<file path="src/rtl/seq_multiplier.sv">
// Sequential shift-and-add multiplier, one multiplier bit per cycle.
// Signed operands are multiplied as magnitudes, and the sign is applied when C is loaded.
module seq_multiplier #(
    parameter int WIDTH = 4
) (
    input  logic                 clk,
    input  logic                 reset,
    input  logic                 start,
    input  logic                 signed_mode,
    input  logic [WIDTH-1:0]     A,
    input  logic [WIDTH-1:0]     B,
    output logic [2*WIDTH-1:0]   C,
    output logic                 busy,
    output logic                 done
);
    localparam int CW = $clog2(WIDTH + 1);

    typedef enum logic {IDLE, RUN} state_t;

    state_t               state, state_nxt;
    logic [CW-1:0]        cnt;
    logic [WIDTH-1:0]     a_mag, b_sh, a_abs, b_abs;
    logic                 neg;
    logic [2*WIDTH-1:0]   acc, acc_nxt, addend;
    logic                 last;

    // Negating 2^(WIDTH-1) in WIDTH bits gives the same bit pattern,
    // which is the correct unsigned magnitude.
    assign a_abs  = (signed_mode && A[WIDTH-1]) ? WIDTH'(-A) : A;
    assign b_abs  = (signed_mode && B[WIDTH-1]) ? WIDTH'(-B) : B;
    assign addend = b_sh[0] ? ((2*WIDTH)'(a_mag) << cnt) : '0;
    assign acc_nxt = acc + addend;
    assign last   = (cnt == CW'(WIDTH - 1));

    always_ff @(posedge clk) begin
        if (reset) state <= IDLE;
        else       state <= state_nxt;
    end

    always_comb begin
        state_nxt = state;
        case (state)
            IDLE: if (start) state_nxt = RUN;
            RUN:  if (last)  state_nxt = IDLE;
            default: state_nxt = IDLE;
        endcase
    end

    always_ff @(posedge clk) begin
        if (reset) begin
            cnt   <= '0;
            acc   <= '0;
            a_mag <= '0;
            b_sh  <= '0;
            neg   <= 1'b0;
            C     <= '0;
            busy  <= 1'b0;
            done  <= 1'b0;
        end else begin
            done <= 1'b0;
            case (state)
                IDLE: if (start) begin
                    a_mag <= a_abs;
                    b_sh  <= b_abs;
                    neg   <= signed_mode & (A[WIDTH-1] ^ B[WIDTH-1]);
                    acc   <= '0;
                    cnt   <= '0;
                    busy  <= 1'b1;
                end
                RUN: begin
                    acc  <= acc_nxt;
                    cnt  <= cnt + 1'b1;
                    b_sh <= b_sh >> 1;
                    if (last) begin
                        C    <= neg ? (2*WIDTH)'(-acc_nxt) : acc_nxt;
                        done <= 1'b1;
                        busy <= 1'b0;
                    end
                end
                default: ;
            endcase
        end
    end
endmodule
</file>
<file path="config.mk">
export PLATFORM = asap7
export DESIGN_NAME = seq_multiplier
export DESIGN_NICKNAME = d
export VERILOG_FILES = /design/src/rtl/seq_multiplier.sv
export SDC_FILE = /design/constraint.sdc
export NUM_CORES = 1
export LEC_CHECK = 0
export BUFFER_PORTS_ARGS = -buffer_cell BUFx2_ASAP7_75t_R
export CORE_ASPECT_RATIO = 1.75
export CORE_MARGIN = 1
export CORE_UTILIZATION = 60
export CORNER = TC
export DETAILED_ROUTE_END_ITERATION = 7
export PLACE_DENSITY_LB_ADDON = 0.15
export SLEW_MARGIN = 20
export SYNTH_ARGS = -nofsm -noshare
export SYNTH_HDL_FRONTEND = slang
export SYNTH_SLANG_ARGS = --single-unit
</file>
<file path="constraint.sdc">
# times in ps, capacitances in fF
create_clock -name clk -period 400 [get_ports clk]
set_input_delay 20 -clock clk [delete_from_list [all_inputs] [get_ports clk]]
set_output_delay 20 -clock clk [all_outputs]
set_load 10 [all_outputs]
</file>
<file path="asap7_excerpts/config.mk">
# Some lines of asap7/config.mk
# The design's config.mk overrides what is set with ?=.
export DONT_USE_CELLS          = *x1p*_ASAP7* *xp*_ASAP7*
export DONT_USE_CELLS          += SDF* ICG*
export IO_PLACER_H             ?= M4
export IO_PLACER_V             ?= M5
export PLACE_DENSITY ?= 0.60
export MIN_ROUTING_LAYER       ?= M2
export MIN_CLK_ROUTING_LAYER   ?= M4
export MAX_ROUTING_LAYER       ?= M7
</file>
<file path="asap7_excerpts/tech.lef">
# Some lines of asap7/lef/asap7_tech_1x_201209.lef
LAYER M1
  TYPE ROUTING ;
  DIRECTION VERTICAL ;
  PITCH 0.036 ;
  WIDTH 0.018 ;
END M1
LAYER M2
  TYPE ROUTING ;
  DIRECTION HORIZONTAL ;
  WIDTH 0.018 ;
  PITCH 0.045 0.036 ;
END M2
LAYER M3
  TYPE ROUTING ;
  DIRECTION VERTICAL ;
  PITCH 0.036 ;
  WIDTH 0.018 ;
END M3
LAYER M4
  TYPE ROUTING ;
  DIRECTION HORIZONTAL ;
  PITCH 0.048 ;
  WIDTH 0.024 ;
END M4
LAYER M5
  TYPE ROUTING ;
  DIRECTION VERTICAL ;
  PITCH 0.048 ;
  WIDTH 0.024 ;
END M5
LAYER M6
  TYPE ROUTING ;
  DIRECTION HORIZONTAL ;
  PITCH 0.064 ;
  WIDTH 0.032 ;
END M6
LAYER M7
  TYPE ROUTING ;
  DIRECTION VERTICAL ;
  PITCH 0.064 ;
  WIDTH 0.032 ;
  TYPE ROUTING ;
  DIRECTION VERTICAL ;
END M7
# Some lines of asap7/lef/asap7sc7p5t_28_R_1x_220121a.lef
SITE asap7sc7p5t
  CLASS CORE ;
  SIZE 0.054 BY 0.270 ;
END asap7sc7p5t
</file>
<file path="asap7_excerpts/setRC.tcl">
# Some lines of asap7/setRC.tcl
# Resistance in kohm and capacitance in fF, per um of wire. Final timing uses extracted values instead.
set_layer_rc -layer M2 -resistance 4.62311E-02 -capacitance 1.84542E-01
set_layer_rc -layer M3 -resistance 3.63251E-02 -capacitance 1.53955E-01
set_layer_rc -layer M4 -resistance 2.03083E-02 -capacitance 1.89434E-01
set_layer_rc -layer M5 -resistance 1.93005E-02 -capacitance 1.71593E-01
set_layer_rc -layer M6 -resistance 1.18619E-02 -capacitance 1.76146E-01
set_layer_rc -layer M7 -resistance 1.25311E-02 -capacitance 1.47030E-01
set_wire_rc -signal -resistance 3.23151E-02 -capacitance 1.73323E-01
set_wire_rc -clock -resistance 5.13971E-02 -capacitance 1.44549E-01
</file>
<file path="asap7_excerpts/cells.lib">
/* An excerpt, not the whole library; the values are those that the flow read. It holds, for a
   selection of cell families, the type with the most instances after synthesis of the first run.
   Some cells of the worst setup path after layout of the first run are included. Some of that
   path's arcs have their delay table, with only the index points near the path's slews and loads.
   Of an arc's conditions, only those that set its delay on the path are kept. Units and nominal
   conditions, the same in each file, are given once. Other cells, attributes and tables are
   omitted. */
/* asap7/lib/NLDM/asap7sc7p5t_AO_RVT_TT_nldm_211120.lib.gz */
library (asap7sc7p5t_AO_RVT_TT_nldm_211120) {
  delay_model : table_lookup;
  capacitive_load_unit (1,ff);
  leakage_power_unit : "1pW";
  time_unit : "1ps";
  voltage_unit : "1V";
  input_threshold_pct_fall : 50;
  input_threshold_pct_rise : 50;
  nom_temperature : 25;
  nom_voltage : 0.7;
  output_threshold_pct_fall : 50;
  output_threshold_pct_rise : 50;
  slew_lower_threshold_pct_fall : 10;
  slew_lower_threshold_pct_rise : 10;
  slew_upper_threshold_pct_fall : 90;
  slew_upper_threshold_pct_rise : 90;
  operating_conditions (PVT_0P7V_25C) {
    process : 1;
    temperature : 25;
    voltage : 0.7;
  }
  lu_table_template (delay_template_7x7_x1) {
    variable_1 : input_net_transition;
    variable_2 : total_output_net_capacitance;
  }
  cell (AO211x2_ASAP7_75t_R) {
    area : 0.23328;
    pin (Y) {
      direction : output;
      function : "(A1 * A2) + (B) + (C)";
      max_capacitance : 92.16;
      timing () {
        related_pin : "A1";
        timing_sense : positive_unate;
        timing_type : combinational;
        cell_rise (delay_template_7x7_x1) {
          index_1 ("20, 40");
          index_2 ("1.44, 2.88, 5.76");
          values ( \
            "31.5624, 35.4667, 42.0946", \
            "38.0272, 41.8982, 48.5333" \
          );
        }
      }
    }
    pin (A1) {
      direction : input;
      capacitance : 0.904652;
    }
    pin (A2) {
      direction : input;
      capacitance : 0.85239;
    }
    pin (B) {
      direction : input;
      capacitance : 0.820134;
    }
    pin (C) {
      direction : input;
      capacitance : 0.859869;
    }
  }
}
/* asap7/lib/NLDM/asap7sc7p5t_INVBUF_RVT_TT_nldm_220122.lib.gz */
library (asap7sc7p5t_INVBUF_RVT_TT_nldm_211120) {
  cell (INVx1_ASAP7_75t_R) {
    area : 0.04374;
    leakage_power () {
      value : 51.1588;
    }
    pin (Y) {
      direction : output;
      function : "!A";
      max_capacitance : 46.08;
    }
    pin (A) {
      direction : input;
      capacitance : 0.619928;
    }
  }
}
/* asap7/lib/NLDM/asap7sc7p5t_OA_RVT_TT_nldm_211120.lib.gz */
library (asap7sc7p5t_OA_RVT_TT_nldm_211120) {
  cell (OA21x2_ASAP7_75t_R) {
    area : 0.10206;
    leakage_power () {
      value : 177.822;
    }
    pin (Y) {
      direction : output;
      function : "(A1 * B) + (A2 * B)";
      max_capacitance : 92.16;
    }
    pin (A1) {
      direction : input;
      capacitance : 0.554684;
    }
    pin (A2) {
      direction : input;
      capacitance : 0.584891;
    }
    pin (B) {
      direction : input;
      capacitance : 0.572654;
    }
  }
}
/* asap7/lib/NLDM/asap7sc7p5t_SEQ_RVT_TT_nldm_220123.lib */
library (asap7sc7p5t_SEQ_RVT_TT_nldm_220123) {
  lu_table_template (delay_template_7x7) {
    variable_1 : input_net_transition;
    variable_2 : total_output_net_capacitance;
  }
  cell (DFFHQNx1_ASAP7_75t_R) {
    area : 0.2916;
    leakage_power () {
      value : 229.737;
    }
    pin (QN) {
      direction : output;
      function : "IQN";
      max_capacitance : 46.08;
      timing () {
        related_pin : "CLK";
        timing_sense : non_unate;
        timing_type : rising_edge;
        cell_fall (delay_template_7x7) {
          index_1 ("20, 40, 80");
          index_2 ("2.88, 5.76, 11.52");
          values ( \
            "63.9543, 76.3841, 97.0178", \
            "69.5821, 82.014, 102.663", \
            "77.3232, 89.7627, 110.403" \
          );
        }
      }
    }
    pin (CLK) {
      direction : input;
      capacitance : 0.474736;
    }
    pin (D) {
      direction : input;
      capacitance : 0.558822;
    }
    ff (IQN,IQNN) {
      clocked_on : "CLK";
      next_state : "!D";
    }
  }
}
/* asap7/lib/NLDM/asap7sc7p5t_SIMPLE_RVT_TT_nldm_211120.lib.gz */
library (asap7sc7p5t_SIMPLE_RVT_TT_nldm_211120) {
  lu_table_template (delay_template_7x7_x1) {
    variable_1 : input_net_transition;
    variable_2 : total_output_net_capacitance;
  }
  cell (AND3x1_ASAP7_75t_R) {
    area : 0.08748;
    pin (Y) {
      direction : output;
      function : "(A * B * C)";
      max_capacitance : 46.08;
      timing () {
        related_pin : "C";
        timing_sense : positive_unate;
        timing_type : combinational;
        cell_fall (delay_template_7x7_x1) {
          index_1 ("5, 10, 20, 40");
          index_2 ("0.72, 1.44, 2.88");
          values ( \
            "15.2217, 17.9227, 22.8361", \
            "17.0598, 19.7513, 24.6789", \
            "20.4921, 23.1757, 28.1149", \
            "25.9776, 28.7748, 33.8401" \
          );
        }
      }
    }
    pin (A) {
      direction : input;
      capacitance : 0.589755;
    }
    pin (B) {
      direction : input;
      capacitance : 0.553015;
    }
    pin (C) {
      direction : input;
      capacitance : 0.55229;
    }
  }
  cell (NAND2x1_ASAP7_75t_R) {
    area : 0.08748;
    leakage_power () {
      value : 91.2355;
    }
    pin (Y) {
      direction : output;
      function : "(!A) + (!B)";
      max_capacitance : 46.08;
      timing () {
        related_pin : "B";
        timing_sense : negative_unate;
        timing_type : combinational;
        cell_rise (delay_template_7x7_x1) {
          index_1 ("20, 40");
          index_2 ("0.72, 1.44");
          values ( \
            "13.3084, 16.7799", \
            "17.7759, 22.5123" \
          );
        }
      }
    }
    pin (A) {
      direction : input;
      capacitance : 0.990183;
    }
    pin (B) {
      direction : input;
      capacitance : 0.990331;
    }
  }
  cell (NOR2x1_ASAP7_75t_R) {
    area : 0.08748;
    leakage_power () {
      value : 82.0628;
    }
    pin (Y) {
      direction : output;
      function : "(!A * !B)";
      max_capacitance : 46.08;
    }
    pin (A) {
      direction : input;
      capacitance : 1.00136;
    }
    pin (B) {
      direction : input;
      capacitance : 1.01718;
    }
  }
  cell (OR3x1_ASAP7_75t_R) {
    area : 0.08748;
    pin (Y) {
      direction : output;
      function : "(A) + (B) + (C)";
      max_capacitance : 46.08;
      timing () {
        related_pin : "C";
        timing_sense : positive_unate;
        timing_type : combinational;
        cell_fall (delay_template_7x7_x1) {
          index_1 ("5, 10, 20");
          index_2 ("0.72, 1.44, 2.88, 5.76");
          values ( \
            "27.9606, 31.5357, 37.4773, 47.77", \
            "29.074, 32.6708, 38.621, 48.8835", \
            "31.1625, 34.7543, 40.6799, 50.9759" \
          );
        }
      }
    }
    pin (A) {
      direction : input;
      capacitance : 0.591509;
    }
    pin (B) {
      direction : input;
      capacitance : 0.553062;
    }
    pin (C) {
      direction : input;
      capacitance : 0.553348;
    }
  }
  cell (XNOR2x2_ASAP7_75t_R) {
    area : 0.16038;
    pin (Y) {
      direction : output;
      function : "(A * B) + (!A * !B)";
      max_capacitance : 92.16;
      timing () {
        related_pin : "A";
        timing_sense : negative_unate;
        timing_type : combinational;
        when : "!B";
        cell_fall (delay_template_7x7_x1) {
          index_1 ("5, 10, 20");
          index_2 ("1.44, 2.88");
          values ( \
            "33.7579, 37.3899", \
            "35.4331, 39.0641", \
            "38.5392, 42.1549" \
          );
        }
      }
    }
    pin (A) {
      direction : input;
      capacitance : 0.972655;
    }
    pin (B) {
      direction : input;
      capacitance : 0.940348;
    }
  }
}
</file>
# ---- Cells and area after synthesis of the first run, for the excerpt's cell types
# lib_cell n total_area_um2
set synth_cell_usage {}
lappend synth_cell_usage {DFFHQNx1 31 9.040}
lappend synth_cell_usage {NAND2x1 23 2.012}
lappend synth_cell_usage {INVx1 21 0.919}
lappend synth_cell_usage {OA21x2 20 2.041}
lappend synth_cell_usage {NOR2x1 20 1.750}
lappend synth_cell_usage {OR3x1 19 1.662}
lappend synth_cell_usage {XNOR2x2 11 1.764}
lappend synth_cell_usage {AND3x1 8 0.700}
lappend synth_cell_usage {AO211x2 2 0.467}
lappend synth_cell_usage {{other types (30)} 114 13.312}
lappend synth_cell_usage {total 269 33.665}

# ---- Cell delays on the worst setup path of the routed design of the first run
# Extracted parasitics: loads include the wires, and delays are computed at the effective capacitance, not at the whole load.
dict set report layout_path_start {
  kind {register to register}
  launch_clock_arrival_ps 50.7
}
# lib_cell arc edge_in_out wire_delay_in_ps input_transition_ps load_cap_fF arc_delay_ps t_out_ps
set layout_path_arcs {}
lappend layout_path_arcs {DFFHQNx1 {CLK -> QN} {rise -> fall} 0.0 29.3 4.36 72.8 123.5}
lappend layout_path_arcs {BUFx3 {A -> Y} {fall -> fall} 0.2 46.3 6.71 36.5 160.2}
lappend layout_path_arcs {AND5x2 {C -> Y} {fall -> fall} 1.2 21.9 1.94 32.3 193.7}
lappend layout_path_arcs {AND3x1 {C -> Y} {fall -> fall} 0.2 12.8 0.64 17.7 211.6}
lappend layout_path_arcs {OR4x2 {D -> Y} {fall -> fall} 0.0 8.3 3.75 52.9 264.5}
lappend layout_path_arcs {AOI21x1 {A2 -> Y} {fall -> rise} 0.4 26.4 3.49 26.7 291.6}
lappend layout_path_arcs {AO31x2 {A3 -> Y} {rise -> rise} 0.5 38.9 2.59 29.6 321.7}
lappend layout_path_arcs {XNOR2x2 {A -> Y} {rise -> fall} 0.1 18.2 0.59 35.9 357.7}
lappend layout_path_arcs {OR3x1 {C -> Y} {fall -> fall} 0.0 9.0 2.22 35.5 393.2}
lappend layout_path_arcs {NAND2x1 {B -> Y} {fall -> rise} 0.4 22.8 0.91 14.9 408.4}
lappend layout_path_arcs {AO211x2 {A1 -> Y} {rise -> rise} 0.0 20.8 0.65 29.7 438.1}
dict set report layout_capture {
  arrival_time_ps 438.2
  required_ps 439.5
  slack_ps 1.3
}

==> qor.json, run 1 <==
{
  "run_status": "complete, no violations",
  "p_switching_w": 0.00005620,
  "dp_hpwl_microns": 476.2,
  "average_vias_per_placed_instance": 6.065,
  "synth.avg_cell_area_sq_um": 0.1251,
  "synth-async-reset-ratio_pct": 0,
  "max_slew.worst_pin.slew_ps": 108.8,
  "finalNetCount": 308,
  "worst_setup_path_end_kind": "register",
  "design_area_final_sq_um": 37.97,
  "multi_input_area_sq_um": 22.10,
  "crit_path_launch_type": "register",
  "cts-buffers-inserted": 5,
  "clk_pin_slew_worst_paths_ps": 29,
  "pre_repair_dr_iteration_count": 3,
  "cts_sinks": 31,
  "rsz0062_at_grt": "yes",
  "cts_htree_levels": 2,
  "ys_ff_latch": 31,
  "synth_most_common_cell": "DFFHQNx1",
  "die_area_sq_um": 91.25,
  "share_seq_of_total_power_pct": 49.6,
  "clock_latency_ps": 51,
  "placement_rows": 36,
  "finalWeightedCongestion": 0.5373,
  "critPathMaxStageDelay_ps": 73,
  "holdCritPathClass": "in2reg",
  "cts_max_path_buffers": 2,
  "p_total_w": 0.0001980,
  "slew_viol_final": 0,
  "mappedNetlistArea_sq_um": 33.67,
  "drt_drc_violations_left": 0,
  "initial_core_utilization_pct": 61.67,
  "share_comb_of_total_power_pct": 20.8,
  "path_cells": "BUFx3 > AND5x2 > AND3x1 > OR4x2 > AOI21x1 > AO31x2 > XNOR2x2 > OR3x1 > NAND2x1 > AO211x2",
  "cts_tree": "done",
  "p_per_area_nw_per_um2": 5214,
  "finalSetupViolCount": 0,
  "synthFlopType": "DFFHQNx1",
  "vias_in_the_first_global_route": 2235,
  "max_freq_ghz": 2.508,
  "synth_sequential_area_ratio_pct": 26.85,
  "gr-total-overflow": 0,
  "finalHoldViolCount": 0,
  "yosys_warnings": 1,
  "syn-num-nets": 281,
  "syn-instance-count": 269,
  "synth_top_cell_area_share_pct": 26.85,
  "data_required_time_at_the_worst_endpoint_ps": 440,
  "postRouteAntennaNets": 0,
  "leakage_power_nw": 36.01,
  "p_clk_share_pct": 29.6,
  "die_width_microns": 7.662,
  "coreArea_sq_um": 54.59,
  "post-synth-top-area-cell": "DFFHQNx1",
  "wl_microns": 573,
  "timing.final.crit_share_pct": 99.67,
  "sequential_cell_area_in_the_final_layout_sq_um": 9.040,
  "num_io_pins": 22,
  "power.switching_fraction_pct": 28.39,
  "worstSetupPathType": "reg2reg",
  "post_route_cells_drive_above_1_share_pct": 45.27,
  "vdd_drop_max_mv": 2.802,
  "placedInstanceArea_sq_um": 37.09,
  "cpMaxStageDelayCell": "DFFHQNx1",
  "cts.repair_timing.setup_buffer_count": 0,
  "antennaDiodeCount": 0,
  "synth.area.top_cells": "DFFHQNx1, OA21x2, NAND2x1",
  "grt_max_degree": 18,
  "via_count": 2232,
  "post-route-min-period_ps": 398.7,
  "io_buffer_count": 21,
  "total_internal_power_w": 0.0001417,
  "routed_wire_length_per_instance_microns": 1.557,
  "die_h_microns": 11.91,
  "maxCapViolations": 0,
  "finalClockSkew_ps": 4.426,
  "initialDrtViolationCount": 19,
  "crit_arrival_ps": 438,
  "ctsRootBufferMaster": "BUFx2",
  "synthToLayoutAreaGrowth_pct": 12.78,
  "nFillCells": 321,
  "grt_first_pass_wirelength_microns": 963,
  "worst_slew_margin_rel_pct": 66.00,
  "unique_cell_type_count_in_the_yosys_netlist": 39,
  "cp_max_fo": 8,
  "global_route.usage.total_pct": 8.294,
  "synth_common_cells": "DFFHQNx1, NAND2x1, INVx1"
}
final timing paths:
check | start | to | slack (ps) | cells past startpoint
worst max register to register | cnt[1]$_SDFFE_PP0P_ | C[7]$_SDFFE_PP0P_ | 1 | 10
worst min-delay path | A[3] | a_mag[3]$_SDFFE_PP0P_ | 8 | 3
worst min register to register | busy$_SDFFE_PP0P_ | busy$_SDFFE_PP0P_ | 54 | 1
worst max-delay path | cnt[1]$_SDFFE_PP0P_ | C[7]$_SDFFE_PP0P_ | 1 | 10
cell type report:
cell class              instances  area share, %
clock buffers                   7          1.805
inverters                      27          3.495
multi-input cells             197          58.22
flip-flops and latches         31          23.81
well taps                      72          5.530
repair buffers                 34          7.143
through the flow:
stage	setup TNS, ps	instances	hold WS [ps]	utilization [%]	worst slack, ps
2_1_floorplan	0	269	39.40	-	23.40
3_3_place_gp	0	360	53.63	67.95	9.067
3_5_place_dp	0	360	54.38	67.95	5.420
4_1_cts	0	367	0.1205	69.20	5.475
5_1_grt	-4.998	368	6.011	69.55	-4.998
6_report	0	368	7.728	69.55	1.314
power by group through the flow:
stage                     combinational [W]  sequential (W)  clock (W)
after floorplan                   0.0000344        0.000101          0
after global placement            0.0000406        0.000102          0
after detailed placement          0.0000407        0.000102          0
after CTS                         0.0000408       0.0000981  0.0000589
after global routing              0.0000429       0.0000984  0.0000611
final                             0.0000411       0.0000982  0.0000587
metal layers:
| metal | vias up | global-route usage [%] | wire (microns) |
|---|---|---|---|
| M7 | - | 0 | 0 |
| M6 | 0 | 0 | 0 |
| M5 | 0 | 2.466 | 10 |
| M4 | 11 | 2.639 | 38 |
| M3 | 76 | 20.85 | 349 |
| M2 | 1174 | 13.43 | 175 |
| M1 | 971 | - | - |
sequential cells by signal, indices dropped and copies added (netlist names):
| name | count |
|---|---|
| acc | 8 |
| a_mag | 4 |
| neg | 1 |
| busy | 1 |
| b_sh | 4 |
| done | 1 |
| cnt | 3 |
| state | 1 |
| C | 8 |
logic make-up after synthesis:
family / synth area share (%)
buffers and inverters: 7.839
DFF: 26.85
AOI/OAI and AO/OA: 25.55
xor gates and xnor gates: 11.13
adders and majority gates: 0.7796
and+or+nand+nor: 27.85
critical path: cells and delay by family (launching register included):
kind	cells	cell delay (ps)
and+or+nand+nor	5	153
AOI/OAI and AO/OA	3	86
buffers and inverters	1	36
xor gates and xnor gates	1	36
DFF	1	73
placed cells by master, fill, tap and decap left out, drive strengths merged, types with 10 or more instances in the layout:
master	synthesis	final
INV	27	27
XOR2	10	10
DFFHQN	31	31
OA211	14	14
NOR2	20	20
XNOR2	13	13
AO21	11	11
OR3	19	19
BUF	14	41
AND2	13	13
OA21	20	20
AND3	10	10
NAND2	23	23
repair_timing:
action                                  CTS  global route
endpoints found under the setup margin    0             2
hold endpoints to repair                  0             1
gates resized for setup                   0             2
hold buffers                              0             1
No activity file was read; power rests on OpenSTA's default activity.
==> inputs of run 2 (changes only) <==
--- a/config.mk
+++ b/config.mk
@@ -6,9 +6,11 @@
 export NUM_CORES = 1
 export LEC_CHECK = 0
 export BUFFER_PORTS_ARGS = -buffer_cell BUFx2_ASAP7_75t_R
+export CELL_PAD_IN_SITES_DETAIL_PLACEMENT = 2
+export CELL_PAD_IN_SITES_GLOBAL_PLACEMENT = 2
 export CORE_ASPECT_RATIO = 1.75
 export CORE_MARGIN = 1
-export CORE_UTILIZATION = 60
+export CORE_UTILIZATION = 39
 export CORNER = TC
 export DETAILED_ROUTE_END_ITERATION = 7
 export PLACE_DENSITY_LB_ADDON = 0.15
==> qor.json, run 2 (same netlist as run 1, synthesis figures left out) <==
{
  "initial_core_utilization": {"value": 39.78, "unit": "%", "change": "-22 points"},
  "timing.critical_path.to": "C[7]$_SDFFE_PP0P_",
  "run_status": "complete, no violations",
  "cp_top_family": "simple AND/OR/NAND/NOR gates",
  "cts_tree": "done",
  "grt_first_pass_wirelength": {"value": 1193, "unit": "microns", "change": "+24%"},
  "startpoint_of_the_most_critical_setup_path": "cnt[2]$_SDFFE_PP0P_",
  "reg2reg_from": "cnt[2]$_SDFFE_PP0P_",
  "design_area_final": {"value": 39.25, "unit": "sq um", "change": "+3.4%"},
  "global_route.usage.total": {"value": 7.381, "unit": "%", "change": "-0.91 points"},
  "finalSetupViolCount": {"value": 0, "change": "unchanged"},
  "nFillCells": {"value": 578, "change": "+80%"},
  "worst_path_most_repeated_cell": "NAND2x1",
  "antennaDiodeCount": {"value": 0, "change": "unchanged"},
  "cts_sinks": {"value": 31, "change": "unchanged"},
  "finalHoldViolCount": {"value": 0, "change": "unchanged"},
  "drt_drc_violations_left": {"value": 0, "change": "unchanged"},
  "mostFrequentLayoutCell": "DFFHQNx1",
  "reg2reg_to": "C[7]$_SDFFE_PP0P_",
  "largest_registers": "C x8, acc x8",
  "timing.final.crit_share": {"value": 99.56, "unit": "%", "change": "-0.11 points"},
  "p_per_area": {"value": 5185, "unit": "nW/um^2", "change": "-0.57%"},
  "io_buffer_count": {"value": 21, "change": "unchanged"},
  "postRouteAntennaNets": {"value": 0, "change": "unchanged"},
  "hold-worst-slack": {"value": 6.662, "unit": "ps", "change": "-1.066 ps"},
  "crit_arrival": {"value": 442, "unit": "ps", "change": "+4 ps"},
  "average_vias_per_placed_instance": {"value": 6.023, "change": "-0.70%"},
  "crit_path_launch_type": "register",
  "placedInstanceArea": {"value": 37.70, "unit": "sq um", "change": "+1.7%"},
  "path_cells": "BUFx3 > NAND2x1 > AOI211x1 > OR4x2 > AOI21x1 > AO31x2 > XNOR2x2 > OR3x1 > NAND2x1 > AO211x2",
  "final_cell_mix": "DFFHQNx1, BUFx2, NAND2x1",
  "die_area": {"value": 128.9, "unit": "sq um", "change": "+41%"},
  "placement_rows": {"value": 45, "change": "+25%"},
  "routed_wire_length_per_instance": {"value": 1.873, "unit": "microns", "change": "+20%"},
  "grt_max_degree": {"value": 16, "change": "-2"},
  "coreArea": {"value": 84.64, "unit": "sq um", "change": "+55%"},
  "finalWeightedCongestion": {"value": 0.5233, "change": "-2.6%"},
  "holdCritPathClass": "in2reg",
  "worst-path-stages": {"value": 10, "change": "unchanged"},
  "max_slew.worst_pin.slew": {"value": 108.2, "unit": "ps", "change": "-0.6229 ps"},
  "die_h": {"value": 14.29, "unit": "microns", "change": "+20%"},
  "via_count": {"value": 2379, "change": "+6.6%"},
  "vdd_drop_max": {"value": 1.401, "unit": "mV", "change": "-50%"},
  "worstSetupPathType": "reg2reg",
  "vias_in_the_first_global_route": {"value": 2510, "change": "+12%"},
  "die_width": {"value": 9.023, "unit": "microns", "change": "+18%"},
  "num_io_pins": {"value": 22, "change": "unchanged"},
  "dp_hpwl": {"value": 599.3, "unit": "microns", "change": "+26%"},
  "max_freq": {"value": 2.511, "unit": "GHz", "change": "+0.11%"},
  "cp_max_fo": {"value": 6, "change": "-2"},
  "wl": {"value": 740, "unit": "microns", "change": "+29%"},
  "critPathMaxStageDelay": {"value": 80, "unit": "ps", "change": "+7 ps"},
  "gr-total-overflow": {"value": 0, "change": "unchanged"},
  "leakage_power": {"value": 37.36, "unit": "nW", "change": "+3.8%"},
  "finalClockSkew": {"value": 3.308, "unit": "ps", "change": "-1.118 ps"},
  "worst_reg_to_reg_path_cell_count": {"value": 10, "change": "unchanged"},
  "cts_htree_levels": {"value": 2, "change": "unchanged"},
  "data_required_time_at_the_worst_endpoint": {"value": 444, "unit": "ps", "change": "+4 ps"},
  "post_route_cells_drive_above_1_share": {"value": 46.89, "unit": "%", "change": "+1.6 points"},
  "initialDrtViolationCount": {"value": 19, "change": "unchanged"},
  "post-route-min-period": {"value": 398.2, "unit": "ps", "change": "-0.4381 ps"},
  "finalNetCount": {"value": 316, "change": "+2.6%"},
  "worst_hold_path.num_cells": {"value": 2, "change": "-1"},
  "clock_latency": {"value": 55, "unit": "ps", "change": "+4 ps"},
  "number_of_buffer_and_inverter_instances_along_the_worst_setup_path": {"value": 1, "change": "unchanged"},
  "synthToLayoutAreaGrowth_pct": 16.59,
  "cpMaxStageDelayCell": "DFFHQNx1",
  "maxCapViolations": {"value": 0, "change": "unchanged"},
  "clk_pin_slew_worst_paths": {"value": 22, "unit": "ps", "change": "-8 ps"},
  "cts_max_path_buffers": {"value": 2, "change": "unchanged"},
  "worst_setup_path_end_kind": "register",
  "cts-buffers-inserted": {"value": 5, "change": "unchanged"},
  "worst_slew_margin_rel": {"value": 66.19, "unit": "%", "change": "+0.19 points"},
  "rsz0062_at_grt": "yes",
  "ff2ff_setup_slack": {"value": 2, "unit": "ps", "change": "about the same"},
  "pre_repair_dr_iteration_count": {"value": 2, "change": "-1"},
  "ctsRootBufferMaster": "BUFx4",
  "slew_viol_final": {"value": 0, "change": "unchanged"}
}
-- run 2: worst register-to-register path, stage by stage (launching register included) --
cell      delay [ps]
DFFHQNx1          80
BUFx3             36
NAND2x1           20
AOI211x1          17
OR4x2             56
AOI21x1           27
AO31x2            33
XNOR2x2           36
OR3x1             34
NAND2x1           18
AO211x2           29
-- run 2: power by group --
| group | total, W | internal (W) | switching [W] |
|---|---|---|---|
| registers | 0.0000985 | 0.0000948 | 0.00000365 |
| logic | 0.0000438 | 0.0000211 | 0.0000227 |
| clock network | 0.0000612 | 0.0000270 | 0.0000341 |
| total | 0.000203 | 0.000143 | 0.0000605 |
-- run 2: area by class of cell --
class | count | area, sq um | area share, %
Clock buffer | 6 | 0.5832 | 1.486
Clock inverter | 2 | 0.1458 | 0.3715
Inverter | 27 | 1.356 | 3.455
Multi-Input combinational cell | 197 | 22.05 | 56.17
Sequential cell | 31 | 9.040 | 23.03
Tap cell | 90 | 2.624 | 6.686
Timing Repair Buffer | 42 | 3.455 | 8.804
-- run 2: per-layer routing --
| metal | GRT usage [%] | vias up | routed length [microns] |
|---|---|---|---|
| M7 | 0 | - | 0 |
| M6 | 0 | 0 | 0 |
| M5 | 1.753 | 0 | 11 |
| M4 | 1.778 | 10 | 21 |
| M3 | 18.57 | 44 | 457 |
| M2 | 12.67 | 1337 | 250 |
| M1 | - | 988 | - |
-- run 2: metrics by stage --
stage	TNS, ps	util, %	setup WS, ps	instances	total power [W]
2_1_floorplan	0	-	23.40	269	0.0001357
6_report	0	46.37	1.752	395	0.0002035
3_5_place_dp	0	44.55	2.016	379	0.0001436
5_1_grt	-12.13	46.37	-7.928	395	0.0002103
4_1_cts	0	45.50	2.849	388	0.0002019
3_3_place_gp	0	44.55	8.161	379	0.0001432
-- run 2: timing repair --
action                     in CTS  in global routing
hold endpoints to repair        1                  0
hold buffers                    1                  0
setup endpoints to repair       0                  2
gates resized for setup         0                  5
setup buffers                   0                  6
-- run 2: worst min-delay path by stage --
stage | from | endpoint | slack [ps]
after floorplan | A[0] | a_mag[0]$_SDFFE_PP0P_ | 39
after global placement | busy$_SDFFE_PP0P_ | busy$_SDFFE_PP0P_ | 54
after detailed placement | busy$_SDFFE_PP0P_ | busy$_SDFFE_PP0P_ | 54
after CTS | reset | cnt[1]$_SDFFE_PP0P_ | 8
after global routing | B[3] | b_sh[3]$_SDFFE_PP0P_ | 7
final | reset | cnt[1]$_SDFFE_PP0P_ | 7
==> inputs of run 3 (changes only) <==
--- a/config.mk
+++ b/config.mk
@@ -10,8 +10,9 @@
 export CELL_PAD_IN_SITES_GLOBAL_PLACEMENT = 2
 export CORE_ASPECT_RATIO = 1.75
 export CORE_MARGIN = 1
-export CORE_UTILIZATION = 39
+export CORE_UTILIZATION = 40
 export CORNER = TC
+export CTS_BUF_LIST = BUFx4_ASAP7_75t_R
 export DETAILED_ROUTE_END_ITERATION = 7
 export PLACE_DENSITY_LB_ADDON = 0.15
 export SLEW_MARGIN = 20
==> constraint.sdc (replaced) <==
# times in ps, capacitances in fF
create_clock -name clk -period 435 [get_ports clk]
set_input_delay 21.75 -clock clk [delete_from_list [all_inputs] [get_ports clk]]
set_output_delay 21.75 -clock clk [all_outputs]
set_load 10 [all_outputs]
==> qor.json, run 3 (same netlist as run 1, synthesis figures left out) <==
{
  "crit_arrival": {"value": 450, "unit": "ps", "change": "+8 ps"},
  "sequential_cell_area_in_the_final_layout": {"value": 9.040, "unit": "sq um", "change": "unchanged"},
  "pre_repair_dr_iteration_count": {"value": 3, "change": "+1"},
  "gr-total-overflow": {"value": 0, "change": "unchanged"},
  "average_vias_per_placed_instance": {"value": 6.217, "change": "+3.2%"},
  "number_of_buffer_and_inverter_instances_along_the_worst_setup_path": {"value": 1, "change": "unchanged"},
  "data_required_time_at_the_worst_endpoint": {"value": 479, "unit": "ps", "change": "+35 ps"},
  "post-route-min-period": {"value": 406.1, "unit": "ps", "change": "+7.902 ps"},
  "worstSetupPathType": "reg2reg",
  "num_io_pins": {"value": 22, "change": "unchanged"},
  "grt_max_degree": {"value": 18, "change": "+2"},
  "postRouteAntennaNets": {"value": 0, "change": "unchanged"},
  "grt_first_pass_wirelength": {"value": 1153, "unit": "microns", "change": "-3.4%"},
  "coreArea": {"value": 81.47, "unit": "sq um", "change": "-3.7%"},
  "cts-buffers-inserted": {"value": 5, "change": "unchanged"},
  "finalClockSkew": {"value": 3.661, "unit": "ps", "change": "+0.3531 ps"},
  "vias_in_the_first_global_route": {"value": 2436, "change": "-2.9%"},
  "initialDrtViolationCount": {"value": 38, "change": "+19"},
  "holdCritPathClass": "in2reg",
  "drt_drc_violations_left": {"value": 0, "change": "unchanged"},
  "leakage_power": {"value": 34.51, "unit": "nW", "change": "-7.6%"},
  "clock_latency": {"value": 56, "unit": "ps", "change": "about the same"},
  "cts_tree": "done",
  "hold_end": "b_sh[3]$_SDFFE_PP0P_",
  "finalNetCount": {"value": 301, "change": "-4.7%"},
  "critPathMaxStageDelay": {"value": 89, "unit": "ps", "change": "+9 ps"},
  "setup-tns-final": {"value": 0, "unit": "ps", "change": "unchanged"},
  "die_width": {"value": 8.934, "unit": "microns", "change": "-0.99%"},
  "setup_slack": {"value": 28.85, "unit": "ps", "change": "+27.10 ps"},
  "ctsRootBufferMaster": "BUFx4",
  "ctsResizeCount": {"value": 0, "change": "unchanged"},
  "placement_rows": {"value": 44, "change": "-2.2%"},
  "worst_slew_margin_rel": {"value": 65.78, "unit": "%", "change": "-0.41 points"},
  "m3RoutedLength": {"value": 449, "unit": "microns", "change": "-1.8%"},
  "route.top_layer_used": "M5",
  "mostFrequentLayoutCell": "DFFHQNx1",
  "start_point_of_the_worst_min_delay_path": "B[3]",
  "routed_wire_length_per_instance": {"value": 1.913, "unit": "microns", "change": "+2.1%"},
  "nFillCells": {"value": 556, "change": "-3.8%"},
  "die_area": {"value": 126.3, "unit": "sq um", "change": "-2.1%"},
  "worst_hold_path.num_cells": {"value": 3, "change": "+1"},
  "die_h": {"value": 14.14, "unit": "microns", "change": "-1.1%"},
  "post_route_cells_drive_above_1_share": {"value": 43.79, "unit": "%", "change": "-3.1 points"},
  "reg2reg_to": "C[7]$_SDFFE_PP0P_",
  "initial_core_utilization": {"value": 41.32, "unit": "%", "change": "+1.5 points"},
  "worst_reg_to_reg_path_cell_count": {"value": 10, "change": "unchanged"},
  "finalSetupViolCount": {"value": 0, "change": "unchanged"},
  "largest_registers": "C x8, acc x8",
  "cp_max_fo": {"value": 11, "change": "+5"},
  "multi_input_area": {"value": 21.99, "unit": "sq um", "change": "-0.26%"},
  "path_cells": "INVx3 > AO211x2 > AOI211x1 > OR4x2 > NAND2x1 > AO31x2 > XNOR2x2 > OR3x1 > NAND2x1 > AO211x2",
  "slew_viol_final": {"value": 0, "change": "unchanged"},
  "wl": {"value": 723, "unit": "microns", "change": "-2.3%"},
  "maxCapViolations": {"value": 0, "change": "unchanged"},
  "dp_hpwl": {"value": 591.3, "unit": "microns", "change": "-1.3%"},
  "global_route.usage.total": {"value": 7.457, "unit": "%", "change": "+0.076 points"},
  "holdBufCountCts": {"value": 0, "change": "-1"},
  "routed-wl-m4": {"value": 29, "unit": "microns", "change": "+38%"},
  "finalWeightedCongestion": {"value": 0.5406, "change": "+3.3%"},
  "synthToLayoutAreaGrowth_pct": 12.04,
  "antennaDiodeCount": {"value": 0, "change": "unchanged"},
  "hold-worst-slack": {"value": 9.574, "unit": "ps", "change": "+2.912 ps"},
  "vdd_drop_max": {"value": 1.220, "unit": "mV", "change": "-13%"},
  "io_buffer_count": {"value": 21, "change": "unchanged"},
  "cts.repair_timing.setup_buffer_count": {"value": 0, "change": "unchanged"},
  "post-place-ws": {"value": 26.74, "unit": "ps", "change": "+24.73 ps"},
  "worst_setup_path_end_kind": "register",
  "wl_m2": {"value": 228, "unit": "microns", "change": "-8.8%"},
  "via_count": {"value": 2350, "change": "-1.2%"},
  "p_per_area": {"value": 4903, "unit": "nW/um^2", "change": "-5.4%"},
  "cts_sinks": {"value": 31, "change": "unchanged"},
  "crit_path_launch_type": "register",
  "ff2ff_setup_slack": {"value": 29, "unit": "ps", "change": "+27 ps"},
  "max_freq": {"value": 2.462, "unit": "GHz", "change": "-1.9%"},
  "finalHoldViolCount": {"value": 0, "change": "unchanged"},
  "cpMaxStageDelayCell": "DFFHQNx1",
  "clk_pin_slew_worst_paths": {"value": 22, "unit": "ps", "change": "about the same"},
  "reg2reg_from": "cnt[0]$_SDFFE_PP0P_",
  "cts_htree_levels": {"value": 2, "change": "unchanged"},
  "rsz0062_at_grt": "no",
  "cp_top_family": "simple AND/OR/NAND/NOR gates",
  "cts_max_path_buffers": {"value": 2, "change": "unchanged"},
  "timing.final.crit_share": {"value": 93.37, "unit": "%", "change": "-6.2 points"},
  "max_slew.worst_pin.slew": {"value": 109.5, "unit": "ps", "change": "+1.310 ps"},
  "final_cell_mix": "DFFHQNx1, NAND2x1, BUFx2",
  "run_status": "complete, no violations"
}
==> run 3: cell count changes in the layout (fill, tap and decap cells not counted), sizes merged <==
cell / previous run / this run
BUF: 48 / 33
==> run 3: worst max-delay path by stage <==
stage | endpoint | cells past startpoint | slack (ps) | start
after floorplan | C[7]$_SDFFE_PP0P_ | 10 | 58 | b_sh[0]$_SDFFE_PP0P_
after global placement | C[5]$_SDFFE_PP0P_ | 10 | 30 | cnt[2]$_SDFFE_PP0P_
after detailed placement | C[7]$_SDFFE_PP0P_ | 10 | 27 | cnt[0]$_SDFFE_PP0P_
after CTS | C[7]$_SDFFE_PP0P_ | 10 | 29 | cnt[0]$_SDFFE_PP0P_
after global routing | C[7]$_SDFFE_PP0P_ | 10 | 15 | cnt[0]$_SDFFE_PP0P_
final | C[7]$_SDFFE_PP0P_ | 10 | 29 | cnt[0]$_SDFFE_PP0P_
==> run 3: cell type report <==
class                           instances  area share [%]
Inverter                               27           3.518
Tap cell                               88           6.803
Clock inverter                          2          0.3865
Sequential cell                        31           23.97
Timing Repair Buffer                   27           5.412
Multi-Input combinational cell        197           58.29
Clock buffer                            6           1.624
==> run 3: metrics by stage <==
stage               std cells  util [%]  power [W]  area (sq um)
global placement          369     45.28  0.0001304         36.89
finish                    378     46.30  0.0001849         37.72
global route              378     46.30  0.0001905         37.72
CTS                       377     46.21  0.0001864         37.65
detailed placement        369     45.28  0.0001307         36.89
floorplan                 269         -  0.0001248         33.67
==> run 3: where the power goes <==
| part | total [W] | switching, W | internal (W) |
|---|---|---|---|
| registers | 0.0000909 | 0.00000367 | 0.0000872 |
| logic | 0.0000363 | 0.0000196 | 0.0000167 |
| clock network | 0.0000577 | 0.0000313 | 0.0000265 |
==> run 3: metal layers <==
metal  global-route usage, %  vias up
M5                     2.348        0
M7                         0        -
M1                         -      956
M3                     19.46       54
M2                     11.40     1327
M4                     2.069       13
M6                         0        0
==> run 3: worst min-delay path, stage by stage <==
cell and delay (ps):
BUFx2 18, AND4x1 18, OA21x2 23
